This run uses the ASAP7 PDK with modified .lib files. The gates' delay, capacitance and power values were changed, so the results differ from those of the original ASAP7. The other PDK files (.lef, .gds, wire RC) are unchanged.

[config.mk]
export PLATFORM = asap7
export DESIGN_NAME = mult_sched
export DESIGN_NICKNAME = d
export VERILOG_FILES = /design/src/rtl/mult_sched.sv
export SDC_FILE = /design/constraint.sdc
export NUM_CORES = 2
export LEC_CHECK = 0
export BC_NLDM_LIB_FILES = /design/modified/asap7sc7p5t_AO_RVT_FF_nldm_211120.lib /design/modified/asap7sc7p5t_INVBUF_RVT_FF_nldm_220122.lib /design/modified/asap7sc7p5t_OA_RVT_FF_nldm_211120.lib /design/modified/asap7sc7p5t_SIMPLE_RVT_FF_nldm_211120.lib /design/modified/asap7sc7p5t_SEQ_RVT_FF_nldm_220123.lib
export BUFFER_PORTS_ARGS = -buffer_cell BUFx2_ASAP7_75t_R
export CORE_MARGIN = 1
export CORE_UTILIZATION = 53
export CORNER = BC
export DETAILED_ROUTE_END_ITERATION = 10
export PLACE_DENSITY_LB_ADDON = 0.3
export SLEW_MARGIN = 25
export SYNTH_ARGS = -nofsm -noshare
export SYNTH_HDL_FRONTEND = slang
export SYNTH_SLANG_ARGS = --single-unit
[constraint.sdc]
# times in ps, capacitances in fF
create_clock -name clock -period 1294 [get_ports clock]
set_clock_uncertainty 15 [all_clocks]
set_input_delay 258.8 -clock clock [delete_from_list [all_inputs] [get_ports clock]]
set_output_delay 258.8 -clock clock [all_outputs]
set_load 1 [all_outputs]
[src/rtl/mult_sched.sv]
// Two-port scheduler sharing one combinational 32x32 signed multiplier.
// Operands are registered so the multiplier path can be a MUL_CYCLES multicycle path.

module multiplier (
    input  logic [31:0] a,
    input  logic [31:0] b,
    output logic [31:0] c,
    output logic        ex
);
    logic signed [63:0] p;

    assign p  = $signed(a) * $signed(b);
    // Sign bit comes from the full product; ex flags any loss in the upper bits.
    assign c  = {p[63], p[30:0]};
    assign ex = !((p[63:31] == '0) || (p[63:31] == '1));
endmodule

module mult_sched #(
    parameter int unsigned MUL_CYCLES = 1
) (
    input  logic        clock,
    input  logic        reset,
    input  logic        req0_valid,
    input  logic [31:0] req0_a,
    input  logic [31:0] req0_b,
    output logic        req0_ready,
    output logic        res0_valid,
    output logic [31:0] res0_c,
    output logic        res0_ex,
    input  logic        res0_ack,
    input  logic        req1_valid,
    input  logic [31:0] req1_a,
    input  logic [31:0] req1_b,
    output logic        req1_ready,
    output logic        res1_valid,
    output logic [31:0] res1_c,
    output logic        res1_ex,
    input  logic        res1_ack,
    output logic        busy
);
    typedef enum logic [1:0] {
        IDLE = 2'd0,
        MUL  = 2'd1,
        HOLD = 2'd2
    } state_t;

    localparam logic [3:0] CNT_INIT = 4'(MUL_CYCLES - 1);

    state_t      state;
    state_t      next_state;
    logic [3:0]  cnt;
    logic        owner;
    logic        last_grant;
    logic [31:0] op_a;
    logic [31:0] op_b;
    logic [31:0] res_c;
    logic        res_ex;
    logic [31:0] mul_c;
    logic        mul_ex;
    logic        grant;
    logic        accept;
    logic        owner_ack;

    multiplier u_mul (
        .a  (op_a),
        .b  (op_b),
        .c  (mul_c),
        .ex (mul_ex)
    );

    // On a tie the requester that did not win last time is chosen.
    always_comb begin
        grant = 1'b0;
        if (req0_valid && req1_valid) begin
            grant = ~last_grant;
        end else if (req1_valid) begin
            grant = 1'b1;
        end
    end

    assign req0_ready = reset && (state == IDLE) && req0_valid && !grant;
    assign req1_ready = reset && (state == IDLE) && req1_valid && grant;
    assign accept     = req0_ready || req1_ready;
    assign owner_ack  = owner ? res1_ack : res0_ack;

    always_comb begin
        next_state = state;
        case (state)
            IDLE:    if (accept) next_state = MUL;
            MUL:     if (cnt == 4'd0) next_state = HOLD;
            HOLD:    if (owner_ack) next_state = IDLE;
            default: next_state = IDLE;
        endcase
    end

    always_ff @(posedge clock or negedge reset) begin
        if (!reset) begin
            state <= IDLE;
        end else begin
            state <= next_state;
        end
    end

    always_ff @(posedge clock or negedge reset) begin
        if (!reset) begin
            cnt        <= 4'd0;
            owner      <= 1'b0;
            last_grant <= 1'b1;
            op_a       <= 32'd0;
            op_b       <= 32'd0;
            res_c      <= 32'd0;
            res_ex     <= 1'b0;
        end else begin
            case (state)
                IDLE: begin
                    if (accept) begin
                        op_a       <= grant ? req1_a : req0_a;
                        op_b       <= grant ? req1_b : req0_b;
                        owner      <= grant;
                        last_grant <= grant;
                        cnt        <= CNT_INIT;
                    end
                end
                MUL: begin
                    if (cnt != 4'd0) begin
                        cnt <= cnt - 4'd1;
                    end else begin
                        res_c  <= mul_c;
                        res_ex <= mul_ex;
                    end
                end
                default: ;
            endcase
        end
    end

    assign res0_valid = (state == HOLD) && !owner;
    assign res1_valid = (state == HOLD) && owner;
    assign res0_c     = res_c;
    assign res1_c     = res_c;
    assign res0_ex    = res_ex;
    assign res1_ex    = res_ex;
    assign busy       = (state != IDLE);
endmodule

[asap7_excerpts/config.mk]
# Excerpt of asap7/config.mk
# A value set with ?= is a default, which the design's own settings replace.
export DONT_USE_CELLS          = *x1p*_ASAP7* *xp*_ASAP7*
export DONT_USE_CELLS          += SDF* ICG*
export MIN_ROUTING_LAYER       ?= M2
export MIN_CLK_ROUTING_LAYER   ?= M4
export MAX_ROUTING_LAYER       ?= M7
[asap7_excerpts/tech.lef]
# Excerpt of asap7/lef/asap7_tech_1x_201209.lef
LAYER M2
  TYPE ROUTING ;
  DIRECTION HORIZONTAL ;
  WIDTH 0.018 ;
  PITCH 0.045 0.036 ;
END M2
LAYER M3
  TYPE ROUTING ;
  DIRECTION VERTICAL ;
  PITCH 0.036 ;
  WIDTH 0.018 ;
END M3
LAYER M4
  TYPE ROUTING ;
  DIRECTION HORIZONTAL ;
  PITCH 0.048 ;
  WIDTH 0.024 ;
END M4
LAYER M5
  TYPE ROUTING ;
  DIRECTION VERTICAL ;
  PITCH 0.048 ;
  WIDTH 0.024 ;
END M5
LAYER M6
  TYPE ROUTING ;
  DIRECTION HORIZONTAL ;
  PITCH 0.064 ;
  WIDTH 0.032 ;
END M6
LAYER M7
  TYPE ROUTING ;
  DIRECTION VERTICAL ;
  PITCH 0.064 ;
  WIDTH 0.032 ;
  TYPE ROUTING ;
  DIRECTION VERTICAL ;
END M7
# Excerpt of asap7/lef/asap7sc7p5t_28_R_1x_220121a.lef
SITE asap7sc7p5t
  CLASS CORE ;
  SIZE 0.054 BY 0.270 ;
END asap7sc7p5t
[asap7_excerpts/setRC.tcl]
# Excerpt of asap7/setRC.tcl
# kohm/um and fF/um, for estimates until the routed wires are extracted.
set_layer_rc -layer M2 -resistance 4.62311E-02 -capacitance 1.84542E-01
set_layer_rc -layer M3 -resistance 3.63251E-02 -capacitance 1.53955E-01
set_layer_rc -layer M4 -resistance 2.03083E-02 -capacitance 1.89434E-01
set_layer_rc -layer M5 -resistance 1.93005E-02 -capacitance 1.71593E-01
set_layer_rc -layer M6 -resistance 1.18619E-02 -capacitance 1.76146E-01
set_layer_rc -layer M7 -resistance 1.25311E-02 -capacitance 1.47030E-01
set_wire_rc -signal -resistance 3.23151E-02 -capacitance 1.73323E-01
set_wire_rc -clock -resistance 5.13971E-02 -capacitance 1.44549E-01
[asap7_excerpts/modified/cells.lib]
/* Modified .lib (not the original ASAP7 values) */
/* An excerpt, not the whole library; the values are the modified ones that the flow read. Cells:
   for some kinds of gate, the type with the most instances after synthesis. Some cells of the worst
   setup path after layout are included. Some of that path's arcs have their delay table, with only
   the index points near the path's slews and loads. Of an arc's conditions, only those that set its
   delay on the path are kept. Further tables are examples, with their first few index points only.
   Units and nominal conditions, the same in each file, are given once. Everything else is left out.
   */
/* /design/modified/asap7sc7p5t_AO_RVT_FF_nldm_211120.lib (modified) */
library (asap7sc7p5t_AO_RVT_FF_nldm_211120) {
  delay_model : table_lookup;
  capacitive_load_unit (1,ff);
  leakage_power_unit : "1pW";
  time_unit : "1ps";
  voltage_unit : "1V";
  nom_voltage : 0.77;
  lu_table_template (delay_template_7x7_x1) {
    variable_1 : input_net_transition;
    variable_2 : total_output_net_capacitance;
  }
  cell (AO21x1_ASAP7_75t_R) {
    area : 0.08748;
    pin (Y) {
      direction : output;
      function : "(A1 * A2) + (B)";
      timing () {
        related_pin : "B";
        timing_sense : positive_unate;
        timing_type : combinational;
        when : "(!A1 * A2)";
        cell_rise (delay_template_7x7_x1) {
          index_1 ("5, 10");
          index_2 ("0.72, 1.44");
          values ( \
            "10.6533, 12.852", \
            "12.1868, 14.3566" \
          );
        }
      }
    }
    pin (A1) {
      direction : input;
      capacitance : 0.613808;
      rise_capacitance : 0.613808;
      fall_capacitance : 0.605481;
    }
    pin (A2) {
      direction : input;
      capacitance : 0.627831;
      rise_capacitance : 0.627831;
      fall_capacitance : 0.627661;
    }
    pin (B) {
      direction : input;
      capacitance : 0.628118;
      rise_capacitance : 0.62055;
      fall_capacitance : 0.628118;
    }
  }
  cell (AOI21x1_ASAP7_75t_R) {
    area : 0.11664;
    leakage_power () {
      value : 84.8322;
    }
    pin (Y) {
      direction : output;
      function : "(!A1 * !B) + (!A2 * !B)";
    }
    pin (A1) {
      direction : input;
      capacitance : 1.22739;
      rise_capacitance : 1.21105;
      fall_capacitance : 1.22739;
    }
    pin (A2) {
      direction : input;
      capacitance : 1.07887;
      rise_capacitance : 1.07795;
      fall_capacitance : 1.07887;
    }
    pin (B) {
      direction : input;
      capacitance : 1.2292;
      rise_capacitance : 1.2292;
      fall_capacitance : 1.22674;
    }
  }
}
/* /design/modified/asap7sc7p5t_INVBUF_RVT_FF_nldm_220122.lib (modified) */
library (asap7sc7p5t_INVBUF_RVT_FF_nldm_211120) {
  lu_table_template (delay_template_7x7_x1) {
    variable_1 : input_net_transition;
    variable_2 : total_output_net_capacitance;
  }
  power_lut_template (power_template_7x7_x1) {
    variable_1 : input_transition_time;
    variable_2 : total_output_net_capacitance;
  }
  cell (BUFx2_ASAP7_75t_R) {
    area : 0.0729;
    leakage_power () {
      value : 56.5361;
    }
    pin (Y) {
      direction : output;
      function : "A";
    }
    pin (A) {
      direction : input;
      capacitance : 0.646287;
      rise_capacitance : 0.646287;
      fall_capacitance : 0.645911;
    }
  }
  cell (BUFx3_ASAP7_75t_R) {
    area : 0.08748;
    pin (Y) {
      direction : output;
      function : "A";
      timing () {
        related_pin : "A";
        timing_sense : positive_unate;
        timing_type : combinational;
        cell_fall (delay_template_7x7_x1) {
          index_1 ("40, 80");
          index_2 ("23.04, 46.08");
          values ( \
            "41.6639, 60.2751", \
            "48.8936, 67.5476" \
          );
        }
      }
    }
    pin (A) {
      direction : input;
      capacitance : 0.776735;
      rise_capacitance : 0.77657;
      fall_capacitance : 0.776735;
    }
  }
  cell (INVx1_ASAP7_75t_R) {
    area : 0.04374;
    leakage_power () {
      value : 25.4406;
    }
    pin (Y) {
      direction : output;
      function : "!A";
      timing () {
        related_pin : "A";
        timing_sense : negative_unate;
        timing_type : combinational;
        cell_rise (delay_template_7x7_x1) {
          index_1 ("5, 10, 20, 40, 80, 160, 320");
          index_2 ("0.72, 1.44, 2.88, 5.76, 11.52");
          values ( \
            "3.60364, 4.97388, 7.65702, 12.9492, 23.5277", \
            "4.62915, 6.14069, 8.81174, 14.1315, 24.6886", \
            "6.08044, 8.08822, 11.252, 16.5745, 27.0982", \
            "8.10782, 10.7703, 15.0085, 21.426, 32.1165", \
            "10.8975, 14.5531, 20.2027, 28.8423, 41.7854", \
            "14.961, 19.8137, 27.3411, 39.1297, 56.4178", \
            "21.0725, 27.4704, 37.5889, 53.1468, 76.7837" \
          );
        }
      }
      internal_power () {
        related_pin : "A";
        rise_power (power_template_7x7_x1) {
          index_1 ("5, 10");
          index_2 ("0.72, 1.44");
          values ( \
            "0.165481, 0.17043", \
            "0.15933, 0.162308" \
          );
        }
      }
    }
    pin (A) {
      direction : input;
      capacitance : 0.64953;
      rise_capacitance : 0.649494;
      fall_capacitance : 0.64953;
    }
  }
}
/* /design/modified/asap7sc7p5t_OA_RVT_FF_nldm_211120.lib (modified) */
library (asap7sc7p5t_OA_RVT_FF_nldm_211120) {
  lu_table_template (delay_template_7x7_x1) {
    variable_1 : input_net_transition;
    variable_2 : total_output_net_capacitance;
  }
  cell (OA21x2_ASAP7_75t_R) {
    area : 0.10206;
    leakage_power () {
      value : 127.864;
    }
    pin (Y) {
      direction : output;
      function : "(A1 * B) + (A2 * B)";
    }
    pin (A1) {
      direction : input;
      capacitance : 0.599806;
      rise_capacitance : 0.591816;
      fall_capacitance : 0.599806;
    }
    pin (A2) {
      direction : input;
      capacitance : 0.629035;
      rise_capacitance : 0.629035;
      fall_capacitance : 0.628968;
    }
    pin (B) {
      direction : input;
      capacitance : 0.617231;
      rise_capacitance : 0.617231;
      fall_capacitance : 0.610374;
    }
  }
  cell (OAI21x1_ASAP7_75t_R) {
    area : 0.11664;
    pin (Y) {
      direction : output;
      function : "(!A1 * !A2) + (!B)";
      timing () {
        related_pin : "B";
        timing_sense : negative_unate;
        timing_type : combinational;
        when : "(!A1 * A2)";
        cell_fall (delay_template_7x7_x1) {
          index_1 ("10, 20");
          index_2 ("0.72, 1.44");
          values ( \
            "6.77218, 8.14951", \
            "8.41285, 10.2128" \
          );
        }
      }
    }
    pin (A1) {
      direction : input;
      capacitance : 1.20203;
      rise_capacitance : 1.20203;
      fall_capacitance : 1.18817;
    }
    pin (A2) {
      direction : input;
      capacitance : 1.04655;
      rise_capacitance : 1.04528;
      fall_capacitance : 1.04655;
    }
    pin (B) {
      direction : input;
      capacitance : 1.33752;
      rise_capacitance : 1.33692;
      fall_capacitance : 1.33752;
    }
  }
}
/* /design/modified/asap7sc7p5t_SIMPLE_RVT_FF_nldm_211120.lib (modified) */
library (asap7sc7p5t_SIMPLE_RVT_FF_nldm_250407) {
  lu_table_template (delay_template_7x7) {
    variable_1 : input_net_transition;
    variable_2 : total_output_net_capacitance;
  }
  power_lut_template (power_template_7x7) {
    variable_1 : input_transition_time;
    variable_2 : total_output_net_capacitance;
  }
  cell (AND2x2_ASAP7_75t_R) {
    area : 0.08748;
    cell_leakage_power : 116.065;
    leakage_power () {
      value : 116.065;
    }
    pin (Y) {
      direction : output;
      function : "(A * B)";
      timing () {
        related_pin : "A";
        timing_sense : positive_unate;
        timing_type : combinational;
        cell_rise (delay_template_7x7) {
          index_1 ("10, 20, 40");
          index_2 ("1.44, 2.88, 5.76");
          values ( \
            "13.4489, 15.6056, 19.3246", \
            "14.9508, 17.1189, 20.8489", \
            "17.1107, 19.3217, 23.1179" \
          );
        }
      }
    }
    pin (A) {
      direction : input;
      capacitance : 0.492008;
      rise_capacitance : 0.492008;
      fall_capacitance : 0.482185;
    }
    pin (B) {
      direction : input;
      capacitance : 0.502;
      rise_capacitance : 0.501241;
      fall_capacitance : 0.502;
    }
  }
  cell (FAx1_ASAP7_75t_R) {
    area : 0.20412;
    cell_leakage_power : 93.0752;
    leakage_power () {
      value : 93.0752;
    }
    pin (CON) {
      direction : output;
      function : "(!A * !B) + (!A * !CI) + (!B * !CI)";
      internal_power () {
        related_pin : "CI";
        rise_power (power_template_7x7) {
          index_1 ("5, 10, 20");
          index_2 ("0.72, 1.44, 2.88");
          values ( \
            "0.6089, 0.613093, 0.616182", \
            "0.599939, 0.606515, 0.612195", \
            "0.58584, 0.595431, 0.604735" \
          );
        }
      }
    }
    pin (SN) {
      direction : output;
      function : "(A * B * !CI) + (A * !B * CI) + (!A * B * CI) + (!A * !B * !CI)";
      timing () {
        related_pin : "A";
        timing_sense : positive_unate;
        timing_type : combinational;
        when : "(B * !CI)";
        cell_fall (delay_template_7x7) {
          index_1 ("5, 10, 20, 40");
          index_2 ("0.72, 1.44");
          values ( \
            "21.2568, 28.4063", \
            "22.3039, 29.4821", \
            "24.1274, 31.378", \
            "27.1996, 34.7369" \
          );
        }
      }
    }
    pin (A) {
      direction : input;
      capacitance : 2.06371;
      rise_capacitance : 2.06371;
      fall_capacitance : 2.06181;
    }
    pin (B) {
      direction : input;
      capacitance : 2.2644;
      rise_capacitance : 2.2611;
      fall_capacitance : 2.2644;
    }
    pin (CI) {
      direction : input;
      capacitance : 1.6678;
      rise_capacitance : 1.66553;
      fall_capacitance : 1.6678;
    }
  }
  cell (NAND2x1_ASAP7_75t_R) {
    area : 0.08748;
    cell_leakage_power : 67.9112;
    leakage_power () {
      value : 67.9112;
    }
    pin (Y) {
      direction : output;
      function : "(!A) + (!B)";
      timing () {
        related_pin : "A";
        timing_sense : negative_unate;
        timing_type : combinational;
        cell_rise (delay_template_7x7) {
          index_1 ("5, 10");
          index_2 ("0.72, 1.44");
          values ( \
            "7.91004, 9.95234", \
            "9.58186, 11.6364" \
          );
        }
      }
    }
    pin (A) {
      direction : input;
      capacitance : 0.981872;
      rise_capacitance : 0.981872;
      fall_capacitance : 0.951232;
    }
    pin (B) {
      direction : input;
      capacitance : 0.9833;
      rise_capacitance : 0.981835;
      fall_capacitance : 0.9833;
    }
  }
  cell (NOR2x1_ASAP7_75t_R) {
    area : 0.08748;
    cell_leakage_power : 43.5793;
    leakage_power () {
      value : 43.5793;
    }
    pin (Y) {
      direction : output;
      function : "(!A * !B)";
      timing () {
        related_pin : "A";
        timing_sense : negative_unate;
        timing_type : combinational;
        cell_rise (delay_template_7x7) {
          index_1 ("5, 10, 20");
          index_2 ("0.72, 1.44");
          values ( \
            "4.1873, 5.35312", \
            "4.93943, 6.14246", \
            "5.90842, 7.34275" \
          );
        }
      }
      internal_power () {
        related_pin : "B";
        rise_power (power_template_7x7) {
          index_1 ("5, 10");
          index_2 ("0.72, 1.44, 2.88");
          values ( \
            "0.699332, 0.715494, 0.728492", \
            "0.681364, 0.694766, 0.712429" \
          );
        }
      }
    }
    pin (A) {
      direction : input;
      capacitance : 1.04586;
      rise_capacitance : 1.01064;
      fall_capacitance : 1.04586;
    }
    pin (B) {
      direction : input;
      capacitance : 1.06002;
      rise_capacitance : 1.06002;
      fall_capacitance : 1.05814;
    }
  }
  cell (OR2x2_ASAP7_75t_R) {
    area : 0.08748;
    cell_leakage_power : 120.683;
    leakage_power () {
      value : 120.683;
    }
    pin (Y) {
      direction : output;
      function : "(A) + (B)";
    }
    pin (A) {
      direction : input;
      capacitance : 0.648754;
      rise_capacitance : 0.634507;
      fall_capacitance : 0.648754;
    }
    pin (B) {
      direction : input;
      capacitance : 0.646407;
      rise_capacitance : 0.646407;
      fall_capacitance : 0.645762;
    }
  }
  cell (OR5x1_ASAP7_75t_R) {
    area : 0.11664;
    pin (Y) {
      direction : output;
      function : "(A) + (B) + (C) + (D) + (E)";
      timing () {
        related_pin : "C";
        timing_sense : positive_unate;
        timing_type : combinational;
        cell_fall (delay_template_7x7) {
          index_1 ("5, 10, 20, 40");
          index_2 ("0.72, 1.44");
          values ( \
            "28.2475, 31.2686", \
            "29.1455, 32.1648", \
            "30.8504, 33.8671", \
            "33.9535, 37.0219" \
          );
        }
      }
    }
    pin (A) {
      direction : input;
      capacitance : 0.641094;
      rise_capacitance : 0.641094;
      fall_capacitance : 0.638943;
    }
    pin (B) {
      direction : input;
      capacitance : 0.5904;
      rise_capacitance : 0.577525;
      fall_capacitance : 0.5904;
    }
    pin (C) {
      direction : input;
      capacitance : 0.588136;
      rise_capacitance : 0.574636;
      fall_capacitance : 0.588136;
    }
    pin (D) {
      direction : input;
      capacitance : 0.588594;
      rise_capacitance : 0.574046;
      fall_capacitance : 0.588594;
    }
    pin (E) {
      direction : input;
      capacitance : 0.634663;
      rise_capacitance : 0.619188;
      fall_capacitance : 0.634663;
    }
  }
  cell (TIEHIx1_ASAP7_75t_R) {
    area : 0.04374;
    cell_leakage_power : 0.78701;
    leakage_power () {
      value : 0.78701;
    }
    pin (H) {
      direction : output;
      function : "1";
    }
  }
  cell (XNOR2x2_ASAP7_75t_R) {
    area : 0.16038;
    cell_leakage_power : 126.579;
    leakage_power () {
      value : 126.579;
    }
    pin (Y) {
      direction : output;
      function : "(A * B) + (!A * !B)";
      timing () {
        related_pin : "B";
        timing_sense : negative_unate;
        timing_type : combinational;
        when : "!A";
        cell_fall (delay_template_7x7) {
          index_1 ("5, 10");
          index_2 ("1.44, 2.88");
          values ( \
            "21.8584, 24.1677", \
            "22.9265, 25.2312" \
          );
        }
      }
    }
    pin (A) {
      direction : input;
      capacitance : 0.790035;
      rise_capacitance : 0.785356;
      fall_capacitance : 0.790035;
    }
    pin (B) {
      direction : input;
      capacitance : 0.740468;
      rise_capacitance : 0.740468;
      fall_capacitance : 0.670298;
    }
  }
}
/* /design/modified/asap7sc7p5t_SEQ_RVT_FF_nldm_220123.lib (modified) */
library (asap7sc7p5t_SEQ_RVT_FF_nldm_220123) {
  lu_table_template (delay_template_7x7) {
    variable_1 : input_net_transition;
    variable_2 : total_output_net_capacitance;
  }
  cell (DFFASRHQNx1_ASAP7_75t_R) {
    area : 0.37908;
    leakage_power () {
      value : 183.044;
    }
    pin (QN) {
      direction : output;
      function : "IQN";
      timing () {
        related_pin : "CLK";
        timing_sense : non_unate;
        timing_type : rising_edge;
        cell_fall (delay_template_7x7) {
          index_1 ("20, 40");
          index_2 ("5.76, 11.52");
          values ( \
            "58.9081, 73.9746", \
            "62.9291, 78.0049" \
          );
        }
      }
    }
    pin (CLK) {
      direction : input;
      capacitance : 0.52831;
      rise_capacitance : 0.52831;
      fall_capacitance : 0.528106;
    }
    pin (D) {
      direction : input;
      capacitance : 0.6546;
      rise_capacitance : 0.6546;
      fall_capacitance : 0.651537;
    }
    pin (RESETN) {
      direction : input;
      capacitance : 0.843054;
      rise_capacitance : 0.843054;
      fall_capacitance : 0.840318;
    }
    pin (SETN) {
      direction : input;
      capacitance : 1.22268;
      rise_capacitance : 1.22022;
      fall_capacitance : 1.22268;
    }
    ff (IQN,IQNN) {
      clear : "!SETN";
      clocked_on : "CLK";
      next_state : "!D";
      preset : "!RESETN";
    }
  }
}
# results with the modified .lib
# The excerpt's cells in the synthesized netlist
# cell n total_area_um2
set synth_cell_usage {}
lappend synth_cell_usage {INVx1 1955 85.512}
lappend synth_cell_usage {FAx1 1013 206.774}
lappend synth_cell_usage {NOR2x1 925 80.919}
lappend synth_cell_usage {BUFx2 336 24.494}
lappend synth_cell_usage {OR2x2 223 19.508}
lappend synth_cell_usage {XNOR2x2 211 33.840}
lappend synth_cell_usage {NAND2x1 144 12.597}
lappend synth_cell_usage {AND2x2 115 10.060}
lappend synth_cell_usage {DFFASRHQNx1 105 39.803}
lappend synth_cell_usage {AOI21x1 89 10.381}
lappend synth_cell_usage {OA21x2 88 8.981}
lappend synth_cell_usage {AO21x1 77 6.736}
lappend synth_cell_usage {OAI21x1 36 4.199}
lappend synth_cell_usage {OR5x1 9 1.050}
lappend synth_cell_usage {BUFx3 1 0.087}
lappend synth_cell_usage {TIEHIx1 1 0.044}
lappend synth_cell_usage {{types not in the excerpt (25)} 592 74.650}
lappend synth_cell_usage {total 5920 619.635}

# Worst setup path after layout, arc by arc
# Loads are pin plus wire capacitance. Wire resistance can move a delay away from a plain table lookup.
dict set report layout_path_start {
  path_type {reg2reg}
  launch_clk_at_ps 52.6
}
# cell arc edges input_wire_delay_ps input_transition_ps load_cap_fF cell_delay_ps
set layout_path_arcs {}
lappend layout_path_arcs {DFFASRHQNx1 {CLK to QN} {rise to fall} 0.0 21.5 9.22 67.5}
lappend layout_path_arcs {BUFx3 {A to Y} {fall to fall} 0.3 58.6 37.09 47.2}
lappend layout_path_arcs {OR2x2 {B to Y} {fall to fall} 0.7 77.7 3.19 32.6}
lappend layout_path_arcs {AOI21x1 {A1 to Y} {fall to rise} 0.5 13.9 7.38 26.6}
lappend layout_path_arcs {FAx1 {CI to SN} {rise to fall} 1.0 71.8 10.20 122.9}
lappend layout_path_arcs {INVx1 {A to Y} {fall to rise} 1.3 162.4 8.27 46.6}
lappend layout_path_arcs {FAx1 {CI to CON} {rise to fall} 0.6 62.0 2.26 24.9}
lappend layout_path_arcs {FAx1 {CON to SN} {fall to rise} 0.0 32.5 1.49 15.3}
lappend layout_path_arcs {XOR2x2 {A to Y} {rise to rise} 0.1 35.7 0.79 26.1}
lappend layout_path_arcs {XNOR2x2 {B to Y} {rise to fall} 0.1 6.6 2.09 23.2}
lappend layout_path_arcs {FAx1 {A to SN} {fall to fall} 0.1 11.6 0.72 22.5}
lappend layout_path_arcs {INVx1 {A to Y} {fall to rise} 0.1 15.4 2.19 8.6}
lappend layout_path_arcs {{(+6 left out)} n/a n/a n/a n/a n/a n/a}
lappend layout_path_arcs {AND2x2 {A to Y} {rise to rise} 0.3 16.0 2.50 15.8}
lappend layout_path_arcs {AND3x1 {C to Y} {rise to rise} 0.2 10.2 3.25 22.2}
lappend layout_path_arcs {AND3x1 {A to Y} {rise to rise} 0.2 20.7 0.70 17.1}
lappend layout_path_arcs {AO21x1 {B to Y} {rise to rise} 0.1 7.8 0.93 12.1}
lappend layout_path_arcs {AO211x2 {B to Y} {rise to rise} 0.1 9.4 1.61 19.4}
lappend layout_path_arcs {AO21x1 {A1 to Y} {rise to rise} 0.2 10.7 2.92 20.2}
lappend layout_path_arcs {XNOR2x2 {B to Y} {rise to rise} 0.3 21.4 2.19 22.9}
lappend layout_path_arcs {OAI21x1 {B to Y} {rise to fall} 0.2 10.0 0.70 6.7}
lappend layout_path_arcs {OR5x1 {E to Y} {fall to fall} 0.1 8.0 0.63 30.0}
lappend layout_path_arcs {OR5x1 {C to Y} {fall to fall} 0.0 10.0 0.71 29.1}
lappend layout_path_arcs {OR5x1 {D to Y} {fall to fall} 0.1 10.5 1.31 32.8}
lappend layout_path_arcs {OA31x2 {A3 to Y} {fall to fall} 0.2 13.9 0.69 15.3}
dict set report layout_capture {
  arrival_time_ps 924.9
  required_time_ps 1326.6
  setup_slack_ps 401.7
}

# results with the modified .lib
==> run metrics <==
status complete, no violations; most frequent CP cell FAx1; gr usage total 12.6%; setup TNS 0 ps; drt wl/cell 2.09 µm; n_diodes 0; yosys warns 1; Synth Flop Type DFFASRHQNx1; FF-to-FF path depth 28; Crit path depth 28; Initial Util a little over half; DR vias 42.6k; Max Slew Vio Count 0; fin crit period 892 ps; Port Buffers between 200 and 250; RSZ-0062 raised after global routing false; synthesized area per cell 0.105 µm²; CTS tree built; first-pass GRT wire length 21500 µm; Synth Cell Area 620 µm²; First-pass DRT Iterations 6; WHS 22.4 ps; critical path launch point type flip-flop; # Max-Cap Violations 0; CTS H-Tree Depth 3; maximum number of pins on one net before global-route repair 107; Resize count post-CTS 0; die height between 30 and 40 µm; Post-CTS Hold Buffers 0; final worst path period share 69.0%; # IOs between 200 and 250; vias in the first global route between 40k and 50k; initial DRC count 1042; vias per inst 6.78; Req. time, crit path 1327 ps; fmax 1.12 GHz; core area 1160 µm²; Rows 126; layout cell share with drive strength beyond 1 21.4%; Num CTS Buffers 9; Rel. slew slack 30.9%; GPL Wtd Cong 0.623; post-DP HPWL 11200 µm; Clock Pin Slew Worst Setup and Hold Paths about 21 ps; Unique masters post-synth 41; commonest non-fill, non-tap cell in the layout INVx1; die span in x 36.2 µm; CTS max path bufs 2; min-delay worst type flip-flop to flip-flop; ys async rst share 100%; most frequent cells in the layout INVx1, FAx1, NOR2x1; final layout net count 7119; synth-to-layout area growth 2.20%; Worst Setup End Kind flip-flop; setup bufs post-CTS 0; critical path peak fanout 30; Root Buffer BUFx8; Final setup viols 0; cell family with most CP delay adder cells; Post-Syn Instances 5920; WL final 13100 µm; full die area 1310 µm²; WP data arrival 925 ps; CTS Sinks 105; slowest cell on the critical path FAx1; max incr delay on CP roughly 120 ps; Hold Vio Cnt, Final 0; gr ovfl total 0; critical path class flip-flop to flip-flop; # DRC 0; Clk Latency, worst-skew pair approximately 54 ps; sequential fraction of the synthesis area under 10%; WHS Path Cells 1; Least-Margin Pin Slew 221 ps; Routed Antenna Nets 0; #FFs+latches synth 105; Buf/Inv on CP 5
[per-stage QoR]
step                std cells  worst slack (ps)  area, µm²  utilization [%]
floorplan                6024               509        624                -
global placement         6274               425        630             54.2
detailed placement       6276               406        630             54.3
CTS                      6292               402        633             54.5
global route             6293               370        633             54.5
finish                   6293               402        633             54.5
[worst reg2reg max path: cells and delay by family (launching register included)]
kind            cells  stage delay [ps]
compound gates      6              102
xor+xnor            4              111
fa+ha+maj           6              290
buf+inv             5              122
flops               1               68
simple gates        7              181
[flip-flops by register name (all words and copies together), names as in the netlist]
register,flops
op_a,32
op_b,32
res0_c,32
cnt,4
state,2
last_grant,1
owner,1
res0_ex,1
[cells in the mapped netlist (all sizes together) (6+ instances only)]
| library cell | n | area, µm² |
|---|---|---|
| AO32 | 7 | 0.816 |
| OAI21 | 36 | 4.20 |
| OAI22 | 6 | 0.875 |
| XOR2 | 132 | 21.2 |
| INV | 1955 | 85.5 |
| AOI21 | 89 | 10.4 |
| FA | 1013 | 207 |
| MAJ | 126 | 16.5 |
| OR5 | 9 | 1.05 |
| AO21 | 80 | 7.04 |
| NOR2 | 925 | 80.9 |
| OR4 | 20 | 2.04 |
| AND3 | 73 | 6.39 |
| DFFASRHQN | 105 | 39.8 |
| OA21 | 88 | 8.98 |
| AND2 | 115 | 10.1 |
| OR2 | 223 | 19.5 |
| NAND2 | 144 | 12.6 |
| BUF | 339 | 24.9 |
| OR3 | 80 | 7.00 |
| OA211 | 75 | 8.75 |
| AND4 | 18 | 1.84 |
| XNOR2 | 212 | 34.0 |
| NAND3 | 11 | 1.76 |
| OA31 | 6 | 1.31 |
[area by class of cell]
class	instances	area (µm²)
Fill cell	6379	528
Sequential cell	105	39.8
Inverter	1955	85.5
Tie cell	105	4.59
Timing Repair Buffer	276	21.9
Clock buffer	9	1.57
Clock inverter	7	1.21
Multi-Input combinational cell	3520	469
Tap cell	316	9.21
[final timing paths]
path / startpoint / to / slack (ps)
min in group asynchronous: reset / op_b[3]$_DFFE_PN0P_ / 214
hold reg to reg: res0_c[0]$_DFFE_PN0P_ / res0_c[0]$_DFFE_PN0P_ / 22
setup / recovery: op_b[6]$_DFFE_PN0P_ / res0_ex$_DFFE_PN0P_ / 402
max in group asynchronous: reset / last_grant$_DFFE_PN1P_ / 986
hold / removal: res0_c[0]$_DFFE_PN0P_ / res0_c[0]$_DFFE_PN0P_ / 22
setup reg to reg: op_b[6]$_DFFE_PN0P_ / res0_ex$_DFFE_PN0P_ / 402
[metal layers]
| layer | vias to the layer above | global-route usage, % | wire [µm] |
|---|---|---|---|
| M1 | 14400 | - | - |
| M3 | 3139 | 25.3 | 6500 |
| M5 | 2 | 1.32 | 211 |
| M2 | 24900 | 31.3 | 4490 |
| M7 | - | 0 | 0 |
| M4 | 192 | 3.60 | 1930 |
| M6 | 0 | 0 | 0 |
[kinds of logic (layout without fill, tap and decap cells)]
kind of cell | after synthesis | after routing | synth area share [%]
flops | 105 | 105 | 6.42
compound gates | 414 | 414 | 7.59
xor+xnor | 344 | 344 | 8.91
buf+inv | 2294 | 2247 | 17.8
other cells | 1 | 105 | 0.00706
fa+ha+maj | 1139 | 1139 | 36.0
simple gates | 1623 | 1623 | 23.2
Power is not shown: default switching activity piles up to over one toggle a cycle in this logic, so the estimate is an artifact.
